--- config.mk ---
export PLATFORM = asap7
export DESIGN_NAME = mag4_sar_ctrl
export DESIGN_NICKNAME = d
export VERILOG_FILES = /design/src/rtl/mag4_pkg.sv /design/src/rtl/mag4_sar_ctrl.sv
export SDC_FILE = /design/constraint.sdc
export NUM_CORES = 1
export LEC_CHECK = 0
export ABC_AREA = 1
export BUFFER_PORTS_ARGS = -buffer_cell BUFx4_ASAP7_75t_R
export CORE_MARGIN = 1
export CORE_UTILIZATION = 45
export CORNER = BC
export CTS_CLUSTER_DIAMETER = 30
export DETAILED_ROUTE_END_ITERATION = 10
export MAX_ROUTING_LAYER = M5
export PLACE_DENSITY = 0.7
export SLEW_MARGIN = 20
export SYNTH_ARGS = -nofsm -noshare
export SYNTH_HDL_FRONTEND = slang
export SYNTH_SLANG_ARGS = --single-unit
--- constraint.sdc ---
# times in ps, capacitances in fF
create_clock -name clk -period 125 [get_ports clk]
set_input_delay 0 -clock clk [delete_from_list [all_inputs] [get_ports clk]]
set_output_delay 0 -clock clk [all_outputs]
set_load 2 [all_outputs]
--- src/rtl/mag4_pkg.sv ---
// Shared constants, state encoding and helpers for the
// mag4 successive-approximation search controller.
package mag4_pkg;

  localparam logic [2:0] CMP_GT = 3'b100;
  localparam logic [2:0] CMP_EQ = 3'b010;
  localparam logic [2:0] CMP_LT = 3'b001;

  typedef enum logic [1:0] {
    IDLE,
    CMP,
    VERIFY,
    DONE
  } state_e;

  function automatic logic cmp_legal(input logic [2:0] c);
    return (c == CMP_GT) || (c == CMP_EQ) || (c == CMP_LT);
  endfunction

endpackage

--- src/rtl/mag4_sar_ctrl.sv ---
// SAR search controller driving the b side of a mag4com
// comparator; finds the value wired to its a side.
module mag4_sar_ctrl
  import mag4_pkg::*;
#(
  parameter int WIDTH = 4
) (
  input  logic             clk,
  input  logic             rst_n,
  input  logic             start,
  input  logic [2:0]       cmp,
  output logic [WIDTH-1:0] probe,
  output logic             busy,
  output logic             done,
  output logic [WIDTH-1:0] result,
  output logic             exact,
  output logic             err
);

  localparam logic [WIDTH-1:0] MSB =
    {1'b1, {(WIDTH-1){1'b0}}};

  state_e           state_q, state_d;
  logic [WIDTH-1:0] acc_q, acc_d;
  logic [WIDTH-1:0] bit_q, bit_d;
  logic [WIDTH-1:0] probe_q, probe_d;
  logic [WIDTH-1:0] result_q, result_d;
  logic             err_acc_q, err_acc_d;
  logic             exact_q, exact_d;
  logic             err_q, err_d;

  logic             legal;
  logic             take;
  logic [WIDTH-1:0] acc_n;

  // bit_q is the search index k held one-hot, so the
  // step walks by shifting and no adder is needed
  always_comb begin
    state_d   = state_q;
    acc_d     = acc_q;
    bit_d     = bit_q;
    probe_d   = probe_q;
    result_d  = result_q;
    err_acc_d = err_acc_q;
    exact_d   = exact_q;
    err_d     = err_q;

    legal = cmp_legal(cmp);
    take  = legal && ((cmp == CMP_GT) || (cmp == CMP_EQ));
    acc_n = take ? (acc_q | bit_q) : (acc_q & ~bit_q);

    unique case (state_q)
      IDLE, DONE: begin
        probe_d = '0;
        state_d = IDLE;
        if (start) begin
          state_d   = CMP;
          acc_d     = '0;
          bit_d     = MSB;
          probe_d   = MSB;
          err_acc_d = 1'b0;
        end
      end
      CMP: begin
        acc_d = acc_n;
        if (!legal) err_acc_d = 1'b1;
        if (bit_q[0]) begin
          state_d = VERIFY;
          probe_d = acc_n;
        end else begin
          bit_d   = bit_q >> 1;
          probe_d = acc_n | (bit_q >> 1);
        end
      end
      VERIFY: begin
        state_d  = DONE;
        probe_d  = '0;
        result_d = acc_q;
        exact_d  = (cmp == CMP_EQ);
        err_d    = err_acc_q | ~legal;
      end
      default: state_d = IDLE;
    endcase
  end

  always_ff @(posedge clk) begin
    if (!rst_n) begin
      state_q   <= IDLE;
      acc_q     <= '0;
      bit_q     <= '0;
      probe_q   <= '0;
      result_q  <= '0;
      err_acc_q <= 1'b0;
      exact_q   <= 1'b0;
      err_q     <= 1'b0;
    end else begin
      state_q   <= state_d;
      acc_q     <= acc_d;
      bit_q     <= bit_d;
      probe_q   <= probe_d;
      result_q  <= result_d;
      err_acc_q <= err_acc_d;
      exact_q   <= exact_d;
      err_q     <= err_d;
    end
  end

  assign probe  = probe_q;
  assign busy   = (state_q == CMP) || (state_q == VERIFY);
  assign done   = (state_q == DONE);
  assign result = result_q;
  assign exact  = exact_q;
  assign err    = err_q;

endmodule

Yosys cells after proc, flatten, opt, wreduce, memory -nomap -nowiden

Index checks and enable logic that the tools add are counted.

Logic and storage cells: 50
Register bits after elaboration: 21

Equal/unequal tests: 10
Reductions and logical operators: 10
Bitwise logic cells: 6
Mux-type cells: 15

Operators by type and width:

| operator           | count |
|---|---|
| $mux 4             | 6 |
| $pmux 4 s2         | 2 |
| $pmux 4 s3         | 1 |
| $ne 2x2->1 const B | 4 |
| $pmux 2 s3         | 1 |
| $reduce_and 3->1   | 2 |
| $and 4x4->4        | 1 |
| $eq 2x2->1 const B | 2 |
| $not 4->4          | 1 |
| $or 4x3->4         | 1 |
| $or 4x4->4         | 1 |
| $eq 3x1->1 const B | 1 |
| $eq 3x2->1 const B | 1 |
| $eq 3x3->1 const B | 1 |
| $logic_or 1x1->1   | 3 |
| $mux 1             | 3 |
| $eq 2x1->1 const B | 1 |
| $logic_not 2->1    | 1 |
| $mux 2             | 1 |
| $pmux 1 s2         | 1 |
| $reduce_and 2->1   | 1 |
| $reduce_bool 2->1  | 1 |
| $reduce_or 2->1    | 1 |
| $logic_and 1x1->1  | 1 |
| other kinds (2)    | 2 |

Logic depth before layout (Yosys ltp)

Gate-level depths: netlist of the first run.

Depth after elaboration: 8
Gate-level depth with buffers: 6
Mapped depth without buffers: 6

Worst setup path before layout of the first run

OpenSTA, ideal clock, no wires.

Kind: reg2reg
From: register state_q[1]
To: register result_q[0] (netlist: result[0])
Library setup time: 15.1 ps
Required time: 109.9 ps
Arrival: 126.0 ps
Setup slack: -16.0 ps
Cell stages (with the launch flop): 6
Period minus slack after synthesis: 141.0 ps
Cell sequence: DFFHQNx1 INVx2 NAND2x1 BUFx3 OA21x2 OA21x2

Word-level cells in the longest chain between the ends: 1

Ends and longest elaborated chain:

| item                   | RTL line             | RTL |
|---|---|---|
| start, declared        | mag4_sar_ctrl.sv:23  | `state_e state_q, state_d;` |
| start signal, assigned | mag4_sar_ctrl.sv:97  | `state_q <= state_d;` |
| $eq 2x2->1             | mag4_sar_ctrl.sv:52  | `unique case (state_q)` |
| end signal, assigned   | mag4_sar_ctrl.sv:101 | `result_q <= result_d;` |
| end, declared          | mag4_sar_ctrl.sv:27  | `logic [WIDTH-1:0] result_q, result_d;` |

No other way between the ends.
A chain may end at the register's enable or synchronous reset.

Worst setup path after layout of the first run

From: register state_q[0]
To: register bit_q[1]

Word-level cells in the longest chain between the ends: 4

Ends and longest elaborated chain:

| item                                                             | RTL line            | RTL |
|---|---|---|
| $eq 2x2->1 / $logic_not 2->1 (equally long branches)             | mag4_sar_ctrl.sv:52 |  |
| $reduce_or 2->1                                                  | mag4_sar_ctrl.sv:52 |  |
| $ne 2x2->1 (no line) / $reduce_bool 2->1 (equally long branches) | n/a                 |  |
| $reduce_and 3->1 (no line)                                       | n/a                 |  |
| end signal, assigned                                             | mag4_sar_ctrl.sv:99 | `bit_q <= bit_d;` |
| end, declared                                                    | mag4_sar_ctrl.sv:25 | `logic [WIDTH-1:0] bit_q, bit_d;` |

Several ways; a longest one is shown, not always the timed one.

==> reports/qor.json, run 1 <==
{
  "timing.rr.end": {"value": "bit_q[1]"},
  "tightestPinTransition": {"value": 46.79, "unit": "ps"},
  "globalRoute.totalOverflow": {"value": 0},
  "syn_to_final_growth": {"value": 34.69, "unit": "%"},
  "report.final.slew_viol_count": {"value": 0},
  "hold_path_depth": {"value": 3},
  "drt_pre_antenna_iters": {"value": 2},
  "gr-usage-all-layers": {"value": 7.859, "unit": "%"},
  "die_w": {"value": 7.774, "unit": "µm"},
  "rr_startpoint": {"value": "state_q[0]"},
  "yosys_synthesis_warning_count": {"value": 1},
  "place_hpwl": {"value": 201.5, "unit": "µm"},
  "synth_cell_type_count": {"value": 20},
  "fin_nets": {"value": 164},
  "launching_instance_or_port_of_the_critical_path": {"value": "state_q[0]"},
  "switching_pwr": {"value": 0.0003593, "unit": "W"},
  "ios": {"value": 18},
  "worstPathRequired": {"value": 152, "unit": "ps"},
  "cellPowerDensity": {"value": 49020, "unit": "nW/µm²"},
  "synth_cells": {"value": 121},
  "syn-num-nets": {"value": 127},
  "htree_levels": {"value": 1},
  "share_clk_of_total_power": {"value": 11.8, "unit": "%"},
  "total_leakage_power": {"value": 13.32, "unit": "nW"},
  "timing.critical_path.fanout_max": {"value": 6},
  "power.internal": {"value": 0.0006314, "unit": "W"},
  "setup.worst_path.end_class": {"value": "register"},
  "share_comb_of_total_power": {"value": 53.1, "unit": "%"},
  "startpoint_type": {"value": "register"},
  "period_share": {"value": 112.7, "unit": "%"},
  "yosys_register_bits": {"value": 21},
  "hold_class": {"value": "in2reg"},
  "setup.worst_path.class": {"value": "reg2reg"},
  "drt_iter0_markers": {"value": 7},
  "cts_root_buffer": {"value": "BUFx2_ASAP7_75t_R"},
  "max_cap_viol_count": {"value": 0},
  "layout_setup_ws": {"value": -15.92, "unit": "ps"},
  "ir_worst_vdd": {"value": 30960, "unit": "µV"},
  "route.detailed.wl_per_inst": {"value": 1.291, "unit": "µm"},
  "layout.cells.most_common_list": {"value": "INVx1_ASAP7_75t_R (24), DFFHQNx1_ASAP7_75t_R (21), BUFx4_ASAP7_75t_R (16)"},
  "switching_share": {"value": 36.27, "unit": "%"},
  "final_routed_wirelength_across_all_metal_layers": {"value": 257, "unit": "µm"},
  "ant_nets_after_route": {"value": 0},
  "drive_gt1_share": {"value": 43.95, "unit": "%"},
  "rsz0062_at_grt": {"value": "yes"},
  "finalWeightedCongestion": {"value": 0.5130},
  "global_route_wire_length_before_repair": {"value": 455, "unit": "µm"},
  "floorplan.core_area": {"value": 32.46, "unit": "µm²"},
  "reg2reg_slack": {"value": -16, "unit": "ps"},
  "worstSetupEndpoint": {"value": "bit_q[1]"},
  "place.port_buffers": {"value": 17},
  "final.min_clock_period": {"value": 140.9, "unit": "ps"},
  "cts.path.max_buffers": {"value": 2},
  "cts_inserted_buffers": {"value": 3},
  "antenna-diode-count": {"value": 0},
  "fmax": {"value": 7096, "unit": "MHz"},
  "start_util": {"value": 46.23, "unit": "%"},
  "r2r_cells": {"value": 7},
  "violated_checks": {"value": "negative setup slack"},
  "postSynthAreaPerCell": {"value": 0.1240, "unit": "µm²"},
  "routed-via-count": {"value": 1046},
  "worst_clock_skew": {"value": 2.346, "unit": "ps"},
  "cts_num_sinks": {"value": 21},
  "mostFrequentLayoutCell": {"value": "INVx1_ASAP7_75t_R"},
  "fp.dieArea": {"value": 60.44, "unit": "µm²"},
  "setup_total_neg_slack": {"value": -207.0, "unit": "ps"},
  "post_drt_via_cell_ratio": {"value": 5.256},
  "first_global_vias": {"value": 1062},
  "min_from": {"value": "cmp[1]"},
  "setup_viol": {"value": 23},
  "cp.arrival": {"value": 168, "unit": "ps"},
  "cts_tree": {"value": "done"},
  "synthesis.area": {"value": 15.00, "unit": "µm²"},
  "insertion_delay": {"value": 34, "unit": "ps"},
  "seqPwrFrac": {"value": 35.1, "unit": "%"},
  "status": {"value": "complete, but fails checks"},
  "clock_pin_transition_on_the_worst_setup_and_hold_timing_paths": {"value": 25, "unit": "ps"},
  "floorplan.die.height": {"value": 7.774, "unit": "µm"},
  "grt_max_degree": {"value": 12},
  "drc_errors_left": {"value": 0},
  "synth-seq-area-share": {"value": 40.82, "unit": "%"},
  "hold_ws": {"value": 4.289, "unit": "ps"},
  "slew-limit-headroom": {"value": 85.38, "unit": "%"},
  "num_rows": {"value": 21},
  "hold_viol": {"value": 0}
}
-- per-layer routing --
metal | vias to the layer above | routed length [µm] | part of all wire, % | GRT usage (%)
M7 | - | 0 | 0 | -
M6 | 0 | 0 | 0 | -
M5 | 0 | 9 | 3.5 | 1.599
M4 | 12 | 16 | 6.2 | 2.311
M3 | 41 | 133 | 52 | 13.15
M2 | 550 | 98 | 38 | 12.09
M1 | 443 | - | - | -
-- metrics by stage --
stage                     setup WS [ps]  cell area (µm²)  util (%)  total power (W)  cells
after floorplan                  -15.76            15.13         -        0.0006637    121
after global placement           -12.67            18.72     57.68        0.0007901    187
after CTS                        -15.12            20.21     62.26        0.0009948    199
after global routing             -21.22            20.21     62.26         0.001023    199
after detailed placement         -14.57            18.72     57.68        0.0007941    187
final                            -15.92            20.21     62.26        0.0009906    199
-- state kept, by name, summed over array words and instances, names as in the netlist --
| signal | count |
|---|---|
| acc_q | 4 |
| bit_q | 4 |
| state_q | 2 |
| err | 1 |
| result | 4 |
| probe | 4 |
| err_acc_q | 1 |
| exact | 1 |
-- cells by family (layout without fill, tap and decap cells) --
group / after synthesis / count (layout) / synth area share, %
AOI/OAI and AO/OA: 34 / 34 / 24.98
xor gates and xnor gates: 1 / 1 / 1.166
buffers and inverters: 31 / 67 / 10.59
DFF: 21 / 21 / 40.82
and+or+nand+nor: 34 / 34 / 22.45
-- synthesized netlist by cell type --
cell | instances | area share, %
OAI21x1_ASAP7_75t_R | 8 | 6.2
AO21x1_ASAP7_75t_R | 2 | 1.2
OA211x2_ASAP7_75t_R | 1 | 0.78
BUFx6f_ASAP7_75t_R | 1 | 0.97
DFFHQNx1_ASAP7_75t_R | 21 | 41
INVx2_ASAP7_75t_R | 4 | 1.6
AOI21x1_ASAP7_75t_R | 12 | 9.3
NAND3x1_ASAP7_75t_R | 3 | 3.2
BUFx3_ASAP7_75t_R | 1 | 0.58
NOR2x1_ASAP7_75t_R | 5 | 2.9
OA21x2_ASAP7_75t_R | 11 | 7.5
INVx1_ASAP7_75t_R | 24 | 7.0
OR3x1_ASAP7_75t_R | 1 | 0.58
AND3x1_ASAP7_75t_R | 3 | 1.7
NOR2x2_ASAP7_75t_R | 1 | 0.97
AND2x2_ASAP7_75t_R | 4 | 2.3
BUFx2_ASAP7_75t_R | 1 | 0.49
NAND2x2_ASAP7_75t_R | 2 | 1.9
XNOR2x1_ASAP7_75t_R | 1 | 1.2
NAND2x1_ASAP7_75t_R | 15 | 8.7
-- worst max-delay path, stage by stage (launching register included) --
cell,delay [ps]
DFFHQNx1_ASAP7_75t_R,44
BUFx6f_ASAP7_75t_R,17
BUFx6f_ASAP7_75t_R,12
NOR2x2_ASAP7_75t_R,12
NAND2x2_ASAP7_75t_R,14
INVx3_ASAP7_75t_R,14
NAND2x2_ASAP7_75t_R,8
AOI21x1_ASAP7_75t_R,9
-- power groups by stage --
stage / sequential (W) / combinational [W] / clock, W
after floorplan: 0.000360 / 0.000304 / 0
after global placement: 0.000360 / 0.000430 / 0
after detailed placement: 0.000361 / 0.000433 / 0
after CTS: 0.000348 / 0.000527 / 0.000120
after global routing: 0.000350 / 0.000546 / 0.000126
final: 0.000348 / 0.000526 / 0.000117
-- how the worst min path moves through the flow --
stage,end,slack [ps]
2_1_floorplan,bit_q[3],9
3_3_place_gp,err_acc_q,31
3_5_place_dp,bit_q[0],32
4_1_cts,exact,3
5_1_grt,exact,3
6_report,exact,4
-- area by class of cell --
| class | count | area (µm²) |
|---|---|---|
| clock buffer | 4 | 0.2916 |
| fill | 183 | 12.25 |
| sequential | 21 | 6.124 |
| tap | 42 | 1.225 |
| inverter | 28 | 1.327 |
| timing repair buffer | 35 | 3.543 |
| multi-input combinational | 69 | 7.698 |
-- what timing repair did --
item                                    in CTS  in global routing
setup buffers                                5                  0
endpoints found under the setup margin      19                 23
hold endpoints to repair                    12                  0
hold buffers                                 3                  0
gates cloned                                 0                  0
pin swaps                                   22                  5
gates resized for setup                     10                  0
(Power assumes the default switching activity.)
==> run 2, diff against run 1 <==
--- a/config.mk
+++ b/config.mk
@@ -5,7 +5,6 @@
 export SDC_FILE = /design/constraint.sdc
 export NUM_CORES = 1
 export LEC_CHECK = 0
-export ABC_AREA = 1
 export BUFFER_PORTS_ARGS = -buffer_cell BUFx4_ASAP7_75t_R
 export CORE_MARGIN = 1
 export CORE_UTILIZATION = 45
==> run 2 against run 1 <==
  * The flow still finishes with violations (negative setup slack)
  * Die area shrank 2.4%
  * Synthesized cell count shrank 4.1%
  * Power shrank 42%
  * Cell count shrank 4.0%
  * Area after synthesis shrank 3.2%
  * Maximum frequency shrank 0.55%
  * Critical path type unchanged
  * Wire length is the same
  * Global-route usage shrank 0.20 points
  * Sequential power shrank 18%
  * Critical endpoint is now acc_q[1]
  * Count of clock-buffer cells in the layout is the same
==> reports/qor.json, run 2 <==
{
  "syn-num-nets": {"value": 122, "change": "-3.9%"},
  "setup_total_neg_slack": {"value": -193.6, "unit": "ps", "change": "+13.37 ps"},
  "rr_startpoint": {"value": "state_q[1]"},
  "fp.dieArea": {"value": 58.98, "unit": "µm²", "change": "-2.4%"},
  "globalRoute.totalOverflow": {"value": 0, "change": "unchanged"},
  "setup.worst_path.class": {"value": "reg2reg"},
  "layout.cells.most_common_list": {"value": "INVx1_ASAP7_75t_R (22), DFFHQNx1_ASAP7_75t_R (19), BUFx4_ASAP7_75t_R (15)"},
  "antenna-diode-count": {"value": 0, "change": "unchanged"},
  "tightestPinTransition": {"value": 36.24, "unit": "ps", "change": "-10.55 ps"},
  "yosys_synthesis_warning_count": {"value": 1, "change": "unchanged"},
  "first_global_vias": {"value": 1054, "change": "-0.75%"},
  "synthSimpleGateAreaFrac": {"value": 22.19, "unit": "%", "change": "-0.26 points"},
  "syn_to_final_growth": {"value": 32.03, "unit": "%"},
  "cts_num_sinks": {"value": 21, "change": "unchanged"},
  "layout_setup_ws": {"value": -16.70, "unit": "ps", "change": "-0.7776 ps"},
  "grt_max_degree": {"value": 19, "change": "+7"},
  "final.min_clock_period": {"value": 141.7, "unit": "ps", "change": "+0.7776 ps"},
  "cp.arrival": {"value": 171, "unit": "ps", "change": "+4 ps"},
  "fmax": {"value": 7057, "unit": "MHz", "change": "-0.55%"},
  "cts_root_buffer": {"value": "BUFx2_ASAP7_75t_R"},
  "synth.most_common_cell": {"value": "INVx1_ASAP7_75t_R"},
  "setup_viol": {"value": 21, "change": "-8.7%"},
  "routed-via-count": {"value": 1057, "change": "+1.1%"},
  "synth.top_cell.area_share": {"value": 42.17, "unit": "%", "change": "+1.4 points"},
  "status": {"value": "complete, but fails checks"},
  "finalWeightedCongestion": {"value": 0.5072, "change": "-1.1%"},
  "worstPathRequired": {"value": 155, "unit": "ps", "change": "+3 ps"},
  "r2r_cells": {"value": 5, "change": "-2"},
  "drt_pre_antenna_iters": {"value": 2, "change": "unchanged"},
  "post-synth-top-area-cell": {"value": "DFFHQNx1_ASAP7_75t_R"},
  "fin_nets": {"value": 158, "change": "-3.7%"},
  "netlist_top_cells_area": {"value": "DFFHQNx1_ASAP7_75t_R (42%), INVx1_ASAP7_75t_R (6.9%), OA211x2_ASAP7_75t_R (6.4%), OA21x2_ASAP7_75t_R (5.6%), OR3x1_ASAP7_75t_R (5.4%)"},
  "worst_clock_skew": {"value": 2.868, "unit": "ps", "change": "+0.5218 ps"},
  "start_util": {"value": 47.89, "unit": "%", "change": "+1.7 points"},
  "ant_nets_after_route": {"value": 0, "change": "unchanged"},
  "cellPowerDensity": {"value": 30090, "unit": "nW/µm²", "change": "-39%"},
  "synth-seq-area-share": {"value": 42.17, "unit": "%", "change": "+1.4 points"},
  "violated_checks": {"value": "negative setup slack"},
  "hold_class": {"value": "in2reg"},
  "report.final.slew_viol_count": {"value": 0, "change": "unchanged"},
  "synthArstFlopShare": {"value": 0, "unit": "%", "change": "unchanged"},
  "timing.critical_path.fanout_max": {"value": 4, "change": "-2"},
  "yosys_register_bits": {"value": 21, "change": "unchanged"},
  "postSynthAreaPerCell": {"value": 0.1252, "unit": "µm²", "change": "+0.97%"},
  "floorplan.die.height": {"value": 7.680, "unit": "µm", "change": "-1.2%"},
  "num_rows": {"value": 20, "change": "-4.8%"},
  "grt_util_m3": {"value": 12.17, "unit": "%", "change": "-0.98 points"},
  "mostFrequentLayoutCell": {"value": "INVx1_ASAP7_75t_R"},
  "insertion_delay": {"value": 35, "unit": "ps", "change": "about the same"},
  "synth_adder_area_share": {"value": 0.9036, "unit": "%", "change": "+0.90 points"},
  "grt.busiest_layer": {"value": "M2"},
  "max_cap_viol_count": {"value": 0, "change": "unchanged"},
  "place.port_buffers": {"value": 17, "change": "unchanged"},
  "grt_use_m2": {"value": 12.52, "unit": "%", "change": "+0.43 points"},
  "cts_tree": {"value": "done"},
  "reg2reg_slack": {"value": -17, "unit": "ps", "change": "about the same"},
  "ir_worst_vdd": {"value": 14040, "unit": "µV", "change": "-55%"},
  "period_share": {"value": 113.4, "unit": "%", "change": "+0.62 points"},
  "drive_gt1_share": {"value": 49.01, "unit": "%", "change": "+5.1 points"},
  "synthesis.area": {"value": 14.52, "unit": "µm²", "change": "-3.2%"},
  "drc_errors_left": {"value": 0, "change": "unchanged"},
  "gr-usage-all-layers": {"value": 7.663, "unit": "%", "change": "-0.20 points"},
  "final_routed_wirelength_across_all_metal_layers": {"value": 257, "unit": "µm", "change": "unchanged"},
  "cts.path.max_buffers": {"value": 2, "change": "unchanged"},
  "m4_usage": {"value": 1.979, "unit": "%", "change": "-0.33 points"},
  "timing.rr.end": {"value": "acc_q[1]"},
  "slew-limit-headroom": {"value": 88.68, "unit": "%", "change": "+3.3 points"},
  "global_route_wire_length_before_repair": {"value": 450, "unit": "µm", "change": "-1.1%"},
  "setup.worst_path.end_class": {"value": "register"},
  "xor_xnor_share_of_the_synthesized_area": {"value": 3.514, "unit": "%", "change": "+2.3 points"},
  "cts_inserted_buffers": {"value": 3, "change": "unchanged"},
  "synth_comb_area_leader": {"value": "simple AND/OR/NAND/NOR gates"},
  "hold_endpoint": {"value": "err_acc_q"},
  "synth_cells": {"value": 116, "change": "-4.1%"},
  "synthTopCellsByCount": {"value": "INVx1_ASAP7_75t_R (23), DFFHQNx1_ASAP7_75t_R (21), OR3x1_ASAP7_75t_R (9)"},
  "synth_ff_type": {"value": "DFFHQNx1_ASAP7_75t_R"},
  "hold_ws": {"value": 0.2626, "unit": "ps", "change": "-4.026 ps"},
  "power.total": {"value": 0.0005770, "unit": "W", "change": "-42%"},
  "place_hpwl": {"value": 199.8, "unit": "µm", "change": "-0.84%"},
  "drt_iter0_markers": {"value": 26, "change": "+19"},
  "post_drt_via_cell_ratio": {"value": 5.534, "change": "+5.3%"},
  "route.detailed.wl_per_inst": {"value": 1.346, "unit": "µm", "change": "+4.2%"},
  "total_leakage_power": {"value": 13.28, "unit": "nW", "change": "-0.37%"},
  "ios": {"value": 18, "change": "unchanged"},
  "htree_levels": {"value": 1, "change": "unchanged"},
  "rsz0062_at_grt": {"value": "yes"},
  "clock_pin_transition_on_the_worst_setup_and_hold_timing_paths": {"value": 26, "unit": "ps", "change": "+2 ps"},
  "hold_path_depth": {"value": 3, "change": "unchanged"},
  "fin_util": {"value": 63.22, "unit": "%", "change": "+0.96 points"},
  "min_from": {"value": "cmp[1]"},
  "synth_compound_gate_area_share": {"value": 21.79, "unit": "%", "change": "-3.2 points"},
  "synth_cell_type_count": {"value": 26, "change": "+30%"},
  "hold_viol": {"value": 0, "change": "unchanged"},
  "startpoint_type": {"value": "register"},
  "floorplan.core_area": {"value": 30.33, "unit": "µm²", "change": "-6.6%"},
  "die_w": {"value": 7.680, "unit": "µm", "change": "-1.2%"}
}
==> run 2: where the power goes <==
part	switching, W	internal, W	total (W)	leakage [nW]
logic	0.0000769	0.0000953	0.000172	9.59
registers	0.00000891	0.000275	0.000284	3.51
clock network	0.0000774	0.0000429	0.000120	0.174
total	0.000163	0.000414	0.000577	13.3
==> run 2: kinds of logic after synthesis <==
kind of cell,count (synthesis)
flops,21
xor+xnor,3
fa+ha+maj,1
buf+inv,27
simple gates,36
compound gates,28
==> run 2: critical path, stage by stage (launching register included) <==
cell and delay [ps]:
DFFHQNx2_ASAP7_75t_R 53, XNOR2x1_ASAP7_75t_R 22, BUFx6f_ASAP7_75t_R 16, NAND2x2_ASAP7_75t_R 9, AND2x2_ASAP7_75t_R 16, AO32x2_ASAP7_75t_R 19
==> run 2: repair_timing <==
action                                  CTS  global route
resized for setup                         5             3
pin swaps                                11             3
setup buffers                             5             0
hold endpoints to repair                  8             0
endpoints found under the setup margin   19            22
hold buffers                              2             0
==> run 2: layout make-up <==
class                   count  area [µm²]
clock buffers               4      0.2916
flip-flops and latches     21       6.153
well taps                  40       1.166
fillers                   176       11.15
multi-input cells          68       7.144
repair buffers             34       3.339
inverters                  24       1.079
==> run 2: how the worst max path moves through the flow <==
stage / start / end / slack, ps
finish: state_q[1] / acc_q[1] / -17
global placement: state_q[0] / acc_q[1] / -15
detailed placement: state_q[0] / acc_q[1] / -18
floorplan: state_q[0] / acc_q[1] / -13
global route: state_q[1] / acc_q[1] / -21
CTS: state_q[0] / acc_q[1] / -17
==> run 2: per-layer routing <==
metal  wire (µm)  share of wire [%]
M7             0                  0
M6             0                  0
M4            14                5.4
M3           133                 52
M5             8                3.1
M2           101                 39
==> run 2: stage by stage <==
step | std cells | area (µm²) | setup WS, ps
2_1_floorplan | 116 | 14.52 | -12.79
5_1_grt | 191 | 19.17 | -20.65
4_1_cts | 191 | 19.09 | -17.07
3_5_place_dp | 181 | 18.08 | -17.58
3_3_place_gp | 181 | 18.08 | -14.88
6_report | 191 | 19.17 | -16.70
